### src/rtl/dat_fill_sequencer_pkg.sv
// ----------------------------------------------------------------------------
// dat_fill_sequencer_pkg
// Shared definitions for the DAT fill sequencer:
//   - fill engine state encoding
//   - fill mode constants
//   - default DAT word address width
//   - helper that forms the word written by the fill engine
// ----------------------------------------------------------------------------
package dat_fill_sequencer_pkg;

   // Default DAT word address width (32K task-register words).
   localparam int DAT_AW = 15;

   // Fill modes, latched at start.
   localparam logic FILL_IDENTITY = 1'b0;
   localparam logic FILL_CONST    = 1'b1;

   typedef enum logic [1:0] {
      ST_IDLE  = 2'd0,
      ST_SETUP = 2'd1,
      ST_WRITE = 2'd2,
      ST_NEXT  = 2'd3
   } fill_state_e;

   // Identity fill maps each word onto its own 8K slot (board pass-through);
   // constant fill writes the latched word everywhere.
   function automatic logic [15:0] fill_word(input logic        mode,
                                             input logic [15:0] const_data,
                                             input logic [7:0]  slot);
      return (mode == FILL_CONST) ? const_data : {8'h00, slot};
   endfunction

endpackage

### src/rtl/dat_port_mux.sv
// ----------------------------------------------------------------------------
// dat_port_mux
// Combinational select of the DAT SRAM port between the CPU decode and the
// fill engine. The CPU wins whenever sel_cpu_i is high.
// Ports:
//   sel_cpu_i          1   route CPU signals to the SRAM pins
//   cpu_addr_i         AW  CPU address
//   cpu_wdata_i        16  CPU write data
//   cpu_we_l_i/_h_i    1   CPU byte strobes
//   eng_addr_i         AW  fill engine address
//   eng_wdata_i        16  fill engine data
//   eng_we_i           1   fill engine strobe (both bytes)
//   dat_addr_o         AW  SRAM address
//   dat_wdata_o        16  SRAM write data
//   dat_we_l_o/_h_o    1   SRAM byte write enables, active high
// ----------------------------------------------------------------------------
module dat_port_mux
   import dat_fill_sequencer_pkg::*;
#(
   parameter int AW = DAT_AW
) (
   input  logic          sel_cpu_i,
   input  logic [AW-1:0] cpu_addr_i,
   input  logic [15:0]   cpu_wdata_i,
   input  logic          cpu_we_l_i,
   input  logic          cpu_we_h_i,
   input  logic [AW-1:0] eng_addr_i,
   input  logic [15:0]   eng_wdata_i,
   input  logic          eng_we_i,
   output logic [AW-1:0] dat_addr_o,
   output logic [15:0]   dat_wdata_o,
   output logic          dat_we_l_o,
   output logic          dat_we_h_o
);

   always_comb begin
      // NOTE: every output gets a value on every path (defaults first), so no latch is inferred.
      dat_addr_o  = eng_addr_i;
      dat_wdata_o = eng_wdata_i;
      dat_we_l_o  = eng_we_i;
      dat_we_h_o  = eng_we_i;
      if (sel_cpu_i) begin
         dat_addr_o  = cpu_addr_i;
         dat_wdata_o = cpu_wdata_i;
         dat_we_l_o  = cpu_we_l_i;
         dat_we_h_o  = cpu_we_h_i;
      end
   end

endmodule

### src/rtl/dat_fill_sequencer.sv
// ----------------------------------------------------------------------------
// dat_fill_sequencer
// Arbiter and sequencer for the DAT task-register SRAM. The CPU has absolute
// priority on the port; otherwise a fill engine walks every word writing an
// identity map or a constant, three cycles per word (SETUP, WRITE, NEXT).
// Ports:
//   e            1   clock, rising edge
//   _reset       1   synchronous active-low reset
//   start        1   fill request, sampled in IDLE
//   abort        1   stop the fill at the next word boundary, no done
//   mode         1   0 identity / 1 constant, latched at start
//   fill_data    16  constant fill word, latched at start
//   cpu_req      1   CPU owns the DAT port this cycle
//   cpu_addr     AW  CPU address
//   cpu_wdata    16  CPU write data
//   cpu_we_l/_h  1   CPU byte strobes
//   dat_addr     AW  SRAM address
//   dat_wdata    16  SRAM write data
//   dat_we_l/_h  1   SRAM byte write enables, active high
//   busy         1   fill in progress
//   done         1   one-cycle pulse after the last word
// ----------------------------------------------------------------------------
module dat_fill_sequencer
   import dat_fill_sequencer_pkg::*;
#(
   parameter int AW        = DAT_AW,
   parameter int SLOT_BITS = 3
) (
   input  logic          e,
   input  logic          _reset,
   input  logic          start,
   input  logic          abort,
   input  logic          mode,
   input  logic [15:0]   fill_data,
   input  logic          cpu_req,
   input  logic [AW-1:0] cpu_addr,
   input  logic [15:0]   cpu_wdata,
   input  logic          cpu_we_l,
   input  logic          cpu_we_h,
   output logic [AW-1:0] dat_addr,
   output logic [15:0]   dat_wdata,
   output logic          dat_we_l,
   output logic          dat_we_h,
   output logic          busy,
   output logic          done
);

   fill_state_e   state_q;
   logic [AW-1:0] counter_q;
   logic          mode_q;
   logic [15:0]   fill_data_q;
   logic          abort_q;
   logic          busy_q;
   logic          done_q;
   logic          eng_we_q;

   logic          abort_pend;
   logic [7:0]    slot;
   logic [15:0]   eng_wdata;

   // An abort seen in SETUP/WRITE (or while frozen) is remembered until NEXT.
   assign abort_pend = abort_q | abort;

   always_comb begin
      slot                 = 8'h00;
      slot[SLOT_BITS-1:0]  = counter_q[SLOT_BITS-1:0];
   end

   assign eng_wdata = fill_word(mode_q, fill_data_q, slot);

   // NOTE: state registers use non-blocking assignments so every update in this block sees pre-edge values.
   always_ff @(posedge e) begin
      if (!_reset) begin
         state_q     <= ST_IDLE;
         counter_q   <= '0;
         mode_q      <= FILL_IDENTITY;
         fill_data_q <= 16'h0000;
         abort_q     <= 1'b0;
         busy_q      <= 1'b0;
         done_q      <= 1'b0;
         eng_we_q    <= 1'b0;
      end else begin
         done_q   <= 1'b0;
         eng_we_q <= 1'b0;
         case (state_q)
            ST_IDLE: begin
               // abort is meaningless here; a simultaneous start wins.
               if (start) begin
                  state_q     <= ST_SETUP;
                  counter_q   <= '0;
                  mode_q      <= mode;
                  fill_data_q <= fill_data;
                  abort_q     <= 1'b0;
                  busy_q      <= 1'b1;
               end
            end
            ST_SETUP: begin
               abort_q <= abort_pend;
               if (!cpu_req) begin
                  state_q  <= ST_WRITE;
                  eng_we_q <= 1'b1;
               end
            end
            ST_WRITE: begin
               abort_q <= abort_pend;
               // A write stolen by the CPU is retried from SETUP so the address
               // is always set up a cycle before the strobe.
               state_q <= cpu_req ? ST_SETUP : ST_NEXT;
            end
            ST_NEXT: begin
               if (cpu_req) begin
                  abort_q <= abort_pend;
               end else if (abort_pend) begin
                  state_q   <= ST_IDLE;
                  counter_q <= '0;
                  abort_q   <= 1'b0;
                  busy_q    <= 1'b0;
               end else if (counter_q == {AW{1'b1}}) begin
                  state_q   <= ST_IDLE;
                  counter_q <= counter_q + AW'(1);
                  busy_q    <= 1'b0;
                  done_q    <= 1'b1;
               end else begin
                  state_q   <= ST_SETUP;
                  counter_q <= counter_q + AW'(1);
               end
            end
            default: state_q <= ST_IDLE;
         endcase
      end
   end

   assign busy = busy_q;
   assign done = done_q;

   dat_port_mux #(.AW(AW)) u_mux (
      .sel_cpu_i   (cpu_req | ~busy_q),
      .cpu_addr_i  (cpu_addr),
      .cpu_wdata_i (cpu_wdata),
      .cpu_we_l_i  (cpu_we_l),
      .cpu_we_h_i  (cpu_we_h),
      .eng_addr_i  (counter_q),
      .eng_wdata_i (eng_wdata),
      .eng_we_i    (eng_we_q),
      .dat_addr_o  (dat_addr),
      .dat_wdata_o (dat_wdata),
      .dat_we_l_o  (dat_we_l),
      .dat_we_h_o  (dat_we_h)
   );

endmodule

### config.mk
export PLATFORM = asap7
export DESIGN_NAME = dat_fill_sequencer
export DESIGN_NICKNAME = d
export VERILOG_FILES = /design/src/rtl/dat_fill_sequencer_pkg.sv /design/src/rtl/dat_port_mux.sv /design/src/rtl/dat_fill_sequencer.sv
export SDC_FILE = /design/constraint.sdc
export NUM_CORES = 1
export LEC_CHECK = 0
export ABC_AREA = 1
export BUFFER_PORTS_ARGS = -buffer_cell BUFx2_ASAP7_75t_R
export CAP_MARGIN = 20
export CORE_MARGIN = 0.5
export CORE_UTILIZATION = 46
export CORNER = BC
export DETAILED_ROUTE_END_ITERATION = 10
export PLACE_DENSITY = 0.89
export SYNTH_ARGS = -nofsm -noshare
export SYNTH_HDL_FRONTEND = slang
export SYNTH_SLANG_ARGS = --single-unit
### constraint.sdc
# times in ps, capacitances in fF
create_clock -name e -period 169 [get_ports e]
set_input_delay 8.45 -clock e [delete_from_list [all_inputs] [get_ports e]]
set_output_delay 8.45 -clock e [all_outputs]
set_load 1 [all_outputs]
==> flow_summary.ini, run 1 <==
[detailed_routing]
dr.pass1.iters = 2
drt_iter0_drc = 28
dr_wl_m4_um = 61
drt_wl_total_um = 691
m2_length_um = 239
route.m3.wl_um = 343
vias_per_cell = 6.07
routed-via-count = 2888
postRouteAntennaNets = 0
avgRoutedWirePerCell_um = 1.45
drc = 0

[cells_and_area]
final_cell_area_um2 = 44.6
area_delta_synth_final_pct = 39.5
seq_area_um2 = 11.1
final_cells = 476
fin_nets = 470
multi_input_comb_area_um2 = 18.1
antenna_cells = 0
fill_cells = 328
drive_above_1_share_pct = 54.8

[placed_design]
dpl_cell_area_um2 = 40.8
io_buffers = 89
place.gp.congestion = 0.516
dpl.cell_count = 436
place_hpwl_um = 510

[sta]
setup_violations = 37
fmax_mhz = 5350
fin_ws_ps = -18.0
clock_skew_ps = 3.71
finalHoldViolCount = 0
drv_slew = 0
min_period_over_period_pct = 111
rsz0062_at_grt = true
tightest_slew_ps = 45.2
period_needed_ps = 187
relSlewSlack_pct = 85.9

[min_path]
hp-class = in -> reg
holdPathStages = 4
hold_start = _reset
hold_path_end = busy

[worst_setup_path]
cp.arrival_ps = 179
crit_required_ps = 161
reg2reg_to = counter_q[11]
rrSetupSlack_ps = -2
startpoint_type = flop
r2r_start = state_q[0]
worstPathMaxFanout = 28
cp-end-kind = output port
ff2ff_path_depth = 7
crit_type = reg -> out

[synth]
syn-num-nets = 337
synth_top_area_share_pct = 34.7
netlist_instances = 282
synth-seq-area-share_pct = 34.7
yosysTopAreaCell = DFFHQNx1
yosysMostFrequentCell = OA21x2
syn_area_um2 = 32.0
ys_types = 20
syn-mean-instance-area_um2 = 0.113
synthArstFlopShare_pct = 0
synth_warnings = 1
ys_ff_latch = 38
yosys-top-cells-count = OA21x2 (44), INVx1 (43), AO21x1 (41)
ys_top_cells_by_area = DFFHQNx1 (35%), OA21x2 (14%), AO21x1 (11%)
ys.flop_type = DFFHQNx1

[clocking]
path_clk_slew_ps = 28
h-tree-depth = 2
cts_buffer_depth = 2
cts_num_sinks = 38
clk_latency_ps = 39
cts_tree = built
root_buffer = BUFx2
cts_made_buffers = 5

[die]
dieHeight_um = 9.34
ios = 90
coreArea_um2 = 66.9
die_w_um = 9.34
fp-row-count = 30
start_util_pct = 47.8
die-area_um2 = 87.2

[global_route]
grt_pass1_vias = 2879
grt_pass1_wl_mm = 1.14
overflow = 0
grtUsageTotal_pct = 9.89
grt_start_max_net_pins = 29

[status]
violations = negative setup slack
run_status = complete, but fails checks

[power]
power_density_nw_per_um2 = 17800
total_power_mw = 0.792
p_leak_nw = 27.6
irDropWorstVdd_mv = 5.20

[run]
drv_cap = 0
## registers in the layout (all words and copies together), names as in the netlist
name / cells
mode_q: 1
abort_q: 1
counter_q: 15
fill_data_q: 16
eng_we_q: 1
state_q: 2
done: 1
busy: 1
## kinds of logic after synthesis
group           share of synthesized area, %
compound gates                          30.9
flops                                   34.7
simple gates                            24.8
buf+inv                                 9.67
## power by group
part           switching (mW)  internal [mW]
sequential            0.00941          0.365
combinational           0.107          0.133
clock                   0.117         0.0609
## through the flow
stage                     TNS (ps)  utilization (%)  setup slack (ps)  hold WS [ps]
after detailed placement     -38.9             61.0             -5.90          32.5
after CTS                     -411             65.3             -14.9         0.307
after global placement       -2.33             61.0             -1.10          32.3
after global routing          -642             66.6             -21.4          2.00
final                         -456             66.6             -18.0          1.19
after floorplan              -39.5                -             -6.37          13.5
## layout make-up
| cell class | instances | share of cell area [%] |
|---|---|---|
| clock buffer | 6 | 1.08 |
| tap | 60 | 3.92 |
| sequential | 38 | 24.8 |
| clock inverter | 2 | 0.327 |
| inverter | 46 | 4.74 |
| timing repair buffer | 139 | 24.5 |
| multi-input combinational | 185 | 40.6 |
## placed cells by master, fill, tap and decap left out, drive strengths merged
cell	Yosys	final
AND4	1	1
INV	46	48
OA21	44	44
AND2	21	21
BUF	13	145
OAI21	4	4
NAND2	14	14
AO21	41	41
AOI21	6	6
AOI211	3	3
DFFHQN	38	38
AO32	1	1
OR4	2	2
AND3	22	22
NOR2	26	26
## what timing repair did
| action | in CTS | in global routing |
|---|---|---|
| gates cloned | 1 | 0 |
| hold buffers | 22 | 1 |
| hold endpoints to repair | 23 | 1 |
| pin swaps | 5 | 4 |
| setup buffers | 3 | 5 |
| gates resized for setup | 17 | 11 |
| setup endpoints to repair | 40 | 61 |
## worst max-delay path, cell delays in order, from the launching register on
cell and delay, ps:
DFFHQNx1 44, NOR2x1 16, BUFx6f 23, AND2x2 21, AO21x1 15, BUFx2 14
## worst max-delay path by stage
| stage | start | to | cells past startpoint |
|---|---|---|---|
| detailed placement | state_q[0] | counter_q[4] | 7 |
| floorplan | state_q[0] | counter_q[10] | 8 |
| finish | busy | dat_addr[1] | 5 |
| CTS | busy | dat_wdata[0] | 6 |
| global route | busy | dat_wdata[0] | 6 |
| global placement | state_q[0] | counter_q[4] | 7 |
## routing by layer
metal,share of wire [%],track usage (%)
M3,50,20.4
M5,6.7,4.55
M4,8.8,2.82
M6,0,0
M7,0,0
M2,35,20.4
(Power assumes the default switching activity.)
==> run 2: changes to the inputs <==
CTS_BUF_LIST = BUFx8_ASAP7_75t_R BUFx16f_ASAP7_75t_R   (was default)
==> run 2 against run 1 <==
Compared with the run above: the flow still finishes with violations (negative setup slack); cell area up 1.8%; critical path type unchanged; maximum frequency up 2.6%; core utilization up 1.2 points; register-to-register slack gained 2 ps; critical path depth grew 1; worst setup slack improved by 4.8 ps; global-route usage rose by 0.52 points; highest routed layer unchanged; clock-buffer cell count unchanged; sequential power hardly changed; sequential share of layout area down 0.43 points.
==> flow_summary.ini, run 2 (synthesis gave the netlist of run 1 again) <==
[cells_and_area]
largest_reg_flops = 16
fin_nets = 470
fill_cells = 299
area_delta_synth_final_pct = 42.0
top_regs = fill_data_q (16), counter_q (15), state_q (2)
final_cell_area_um2 = 45.4
drive_above_1_share_pct = 54.8
antenna_cells = 0
largest-register = fill_data_q
final_cells = 476
layout_commonest_cell = BUFx2
layout_common_cells = BUFx2 (98), OA21x2 (44), INVx1 (40), AO21x1 (40), DFFHQNx1 (38)

[clocking]
path_clk_slew_ps = 12
h-tree-depth = 2
cts_tree = built
clk_latency_ps = 36
cts_made_buffers = 5
cts_buffer_depth = 2
root_buffer = BUFx8
cts_num_sinks = 38

[power]
p_int_mw = 0.669
power_switching_mw = 0.242
power_density_nw_per_um2 = 20100
p_leak_nw = 28.7
p_comb_share_pct = 26.9
pwr-share-seq_pct = 41.5
irDropWorstVdd_mv = 7.79
switching_share_pct = 26.5
pwr-share-clk_pct = 31.6

[die]
ios = 90
fp-row-count = 30
coreArea_um2 = 66.9
start_util_pct = 47.8
die-area_um2 = 87.2
dieHeight_um = 9.34
die_w_um = 9.34

[sta]
timing.hold.ws_ps = 1.86
tightest_slew_ps = 47.1
period_needed_ps = 182
fmax_mhz = 5490
relSlewSlack_pct = 85.3
clock_skew_ps = 1.90
min_period_over_period_pct = 108
fin_ws_ps = -13.2
drv_slew = 0
rsz0062_at_grt = true
finalHoldViolCount = 0
setup_violations = 33

[worst_setup_path]
cp-end-kind = output port
cp.arrival_ps = 174
crit_required_ps = 161
startpoint_type = flop
ff2ff_path_depth = 7
crit_type = reg -> out
startpoint = busy
worstPathMaxFanout = 8
r2r_start = state_q[0]

[global_route]
grtUsageTotal_pct = 10.4
grt_pass1_wl_mm = 1.20
overflow = 0
grt_start_max_net_pins = 29
grt_pass1_vias = 2921

[detailed_routing]
postRouteAntennaNets = 0
drc = 0
avgRoutedWirePerCell_um = 1.58
drt_iter0_drc = 28
drt_wl_total_um = 753
vias_per_cell = 6.22
routed-via-count = 2961
dr_wl_m4_um = 70
m2_length_um = 250
route.m3.wl_um = 383
dr.pass1.iters = 4

[placed_design]
place_hpwl_um = 510
post-place-ws_ps = -5.90
place.gp.congestion = 0.516
dpl_cell_area_um2 = 40.8
dpl.cell_count = 436
io_buffers = 89

[min_path]
holdPathStages = 3
hp-class = in -> reg
hold_start = start

[status]
violations = negative setup slack
run_status = complete, but fails checks

[run]
drv_cap = 0
## run 2: layout make-up
type	count	area, um2	share of cell area [%]
well taps	60	1.75	3.85
flip-flops and latches	38	11.1	24.4
multi-input cells	185	18.0	39.6
repair buffers	139	11.2	24.7
inverters	46	2.14	4.72
clock inverters	2	0.146	0.321
clock buffers	6	1.05	2.31
## run 2: per-layer routing
layer	share of wire [%]	global-route usage [%]
M2	33	21.5
M3	51	21.8
M4	9.3	2.68
M5	6.4	4.60
M6	0	0
M7	0	0
## run 2: metrics by stage
stage | util (%) | power, mW | setup TNS, ps
6_report | 67.8 | 0.911 | -240
5_1_grt | 67.8 | 0.931 | -407
4_1_cts | 66.0 | 0.898 | -191
3_5_place_dp | 61.0 | 0.599 | -38.9
3_3_place_gp | 61.0 | 0.596 | -2.33
2_1_floorplan | - | 0.528 | -39.5
## run 2: timing repair
item,in CTS,in global routing
endpoints found under the hold margin,22,0
hold buffers,21,0
setup buffers,3,5
cloned,1,2
gates resized for setup,17,21
endpoints found under the setup margin,36,62
pin swaps,4,10
## run 2: worst paths after layout
kind	slack, ps	endpoint
setup / recovery	-13	dat_addr[11]
hold / removal	2	abort_q
setup reg to reg	0.2	counter_q[11]
hold reg to reg	43	eng_we_q
## run 2: worst max-delay path: stages (launching register included)
cell	delay, ps
DFFHQNx1	45
NOR2x2	18
INVx4	15
BUFx6f	17
NOR2x1	8
AO21x1	18
BUFx3	13
## run 2: power groups by stage
| stage | logic [mW] | registers, mW | clock network [mW] |
|---|---|---|---|
| finish | 0.245 | 0.378 | 0.288 |
| global route | 0.254 | 0.379 | 0.299 |
| CTS | 0.232 | 0.378 | 0.288 |
| detailed placement | 0.211 | 0.388 | 0 |
| global placement | 0.209 | 0.387 | 0 |
| floorplan | 0.141 | 0.387 | 0 |
==> run 3: changes to the inputs <==
GPL_ROUTABILITY_DRIVEN = 0   (was default)
PLACE_DENSITY = 0.8   (was 0.89)
==> run 3 against run 2 <==
Compared with the run above: the run still ends with negative setup slack unresolved; die area unchanged; critical path type unchanged; clock skew increased by 0.095 ps; routed wire length decreased by 9.0%.
==> flow_summary.ini, run 3 (synthesis gave the netlist of run 1 again) <==
[global_route]
grtUsageTotal_pct = 9.79
grt_start_max_net_pins = 29
grt_pass1_wl_mm = 1.12
grt_pass1_vias = 2735
overflow = 0

[run]
drv_cap = 0

[worst_setup_path]
crit_family = compound AO/OA/AOI/OAI gates
cp.arrival_ps = 169
startpoint = busy
path_cells = NOR2x2, INVx4, AO21x1, AO21x1, OA21x2, BUFx3
startpoint_type = flop
ff2ff_path_depth = 7
crit_slowest_cell = DFFHQNx1
max_stage_delay_ps = 43
reg2reg_to = counter_q[2]
path_buf_inv = 2
crit_required_ps = 161
worstSetupPathDepth = 6
critPathCapture = dat_wdata[0]
crit_type = reg -> out
rrSetupSlack_ps = 4
r2r_start = state_q[1]
worstPathMaxFanout = 8
cp_common_cell = AO21x1
cp-end-kind = output port

[clocking]
cts_made_buffers = 5
h-tree-depth = 2
path_clk_slew_ps = 12
root_buffer = BUFx8
cts_tree = built
clk_latency_ps = 36
cts_buffer_depth = 2
cts_num_sinks = 38

[placed_design]
post-place-ws_ps = -1.51
place_hpwl_um = 511
io_buffers = 89
dpl.cell_count = 441

[cells_and_area]
fill_cells = 360
final_cells = 476
layout_common_cells = BUFx2 (104), OA21x2 (44), INVx1 (43), AO21x1 (40), DFFHQNx1 (38)
largest-register = fill_data_q
top_regs = fill_data_q (16), counter_q (15), state_q (2)
largest_reg_flops = 16
layout_commonest_cell = BUFx2
area_delta_synth_final_pct = 40.7
drive_above_1_share_pct = 53.8
antenna_cells = 0
fin_nets = 470

[die]
ios = 90
fp-row-count = 30
dieHeight_um = 9.34
start_util_pct = 47.8
coreArea_um2 = 66.9
die-area_um2 = 87.2
die_w_um = 9.34

[sta]
rsz0062_at_grt = true
fmax_mhz = 5630
setup_violations = 33
drv_slew = 0
min_period_over_period_pct = 105
finalHoldViolCount = 0
fin_ws_ps = -8.78
timing.hold.ws_ps = 1.58
setup_tns_ps = -224
relSlewSlack_pct = 87.2
tightest_slew_ps = 41.1
clock_skew_ps = 1.99
period_needed_ps = 178

[power]
power_switching_mw = 0.236
p_leak_nw = 27.9
power_density_nw_per_um2 = 20000
switching_share_pct = 26.2
p_int_mw = 0.666
p_comb_share_pct = 26.7
total_power_mw = 0.902
pwr-share-seq_pct = 41.9
pwr-share-clk_pct = 31.5
irDropWorstVdd_mv = 6.33

[detailed_routing]
avgRoutedWirePerCell_um = 1.44
dr.pass1.iters = 3
vias_per_cell = 5.99
drt_wl_total_um = 685
postRouteAntennaNets = 0
routed-via-count = 2852
drc = 0
drt_iter0_drc = 39

[min_path]
hp-class = in -> reg

[status]
run_status = complete, but fails checks
violations = negative setup slack
[run 3: cell types whose count changed in the layout (fill, tap and decap cells not counted), moves of 2 or more]
| cell | before | now |
|---|---|---|
| BUFx2 | 98 | 104 |
| INVx1 | 40 | 43 |
| BUFx3 | 32 | 28 |
| INVx3 | 3 | 1 |
| BUFx4f | 1 | 3 |
| BUFx6f | 8 | 4 |
[run 3: cell type report]
type	instances	area, um2	share of cell area, %
Clock buffer	6	1.05	2.33
Sequential cell	38	11.1	24.6
Tap cell	60	1.75	3.89
Clock inverter	2	0.102	0.227
Multi-Input combinational cell	185	17.9	39.9
Inverter	46	2.11	4.70
Timing Repair Buffer	139	11.0	24.4
[run 3: through the flow]
stage | instance area (um2) | util [%]
2_1_floorplan | 32.0 | -
3_3_place_gp | 41.2 | 61.6
3_5_place_dp | 41.2 | 61.6
4_1_cts | 44.3 | 66.2
5_1_grt | 45.0 | 67.2
6_report | 45.0 | 67.2
[run 3: layer usage]
metal	share of wire, %	up-vias	GRT usage [%]	routed length, um
M1	-	1184	-	-
M2	37	1415	21.5	254
M3	48	183	19.1	326
M4	9.1	70	2.96	62
M5	6.3	0	4.26	43
M6	0	0	0	0
M7	0	-	0	0
[run 3: worst register-to-register path, stage by stage (launching register included)]
cell and delay, ps:
DFFHQNx1 43, NOR2x1 17, NAND2x1 19, NAND2x2 13
AO21x2 24, BUFx4f 18, NOR2x1 8, OA21x2 16
[run 3: power by group through the flow]
stage | Sequential [mW] | Combinational [mW] | Clock (mW)
floorplan | 0.387 | 0.141 | 0
global placement | 0.387 | 0.215 | 0
detailed placement | 0.387 | 0.216 | 0
CTS | 0.378 | 0.232 | 0.285
global route | 0.378 | 0.251 | 0.295
finish | 0.377 | 0.240 | 0.284
[run 3: how the worst min path moves through the flow]
stage	start	endpoint	slack (ps)	depth (start not counted)
after global routing	start	state_q[0]	2	5
after global placement	cpu_req	state_q[0]	32	3
final	start	state_q[0]	2	5
after floorplan	cpu_req	state_q[0]	14	2
after detailed placement	cpu_req	state_q[0]	32	3
after CTS	start	state_q[0]	2	5
[run 3: timing repair]
action	in CTS	in global routing
resized for setup	14	12
endpoints found under the setup margin	33	43
pin swaps	2	6
cloned	0	3
hold buffers	21	0
setup buffers	2	2
endpoints found under the hold margin	22	0
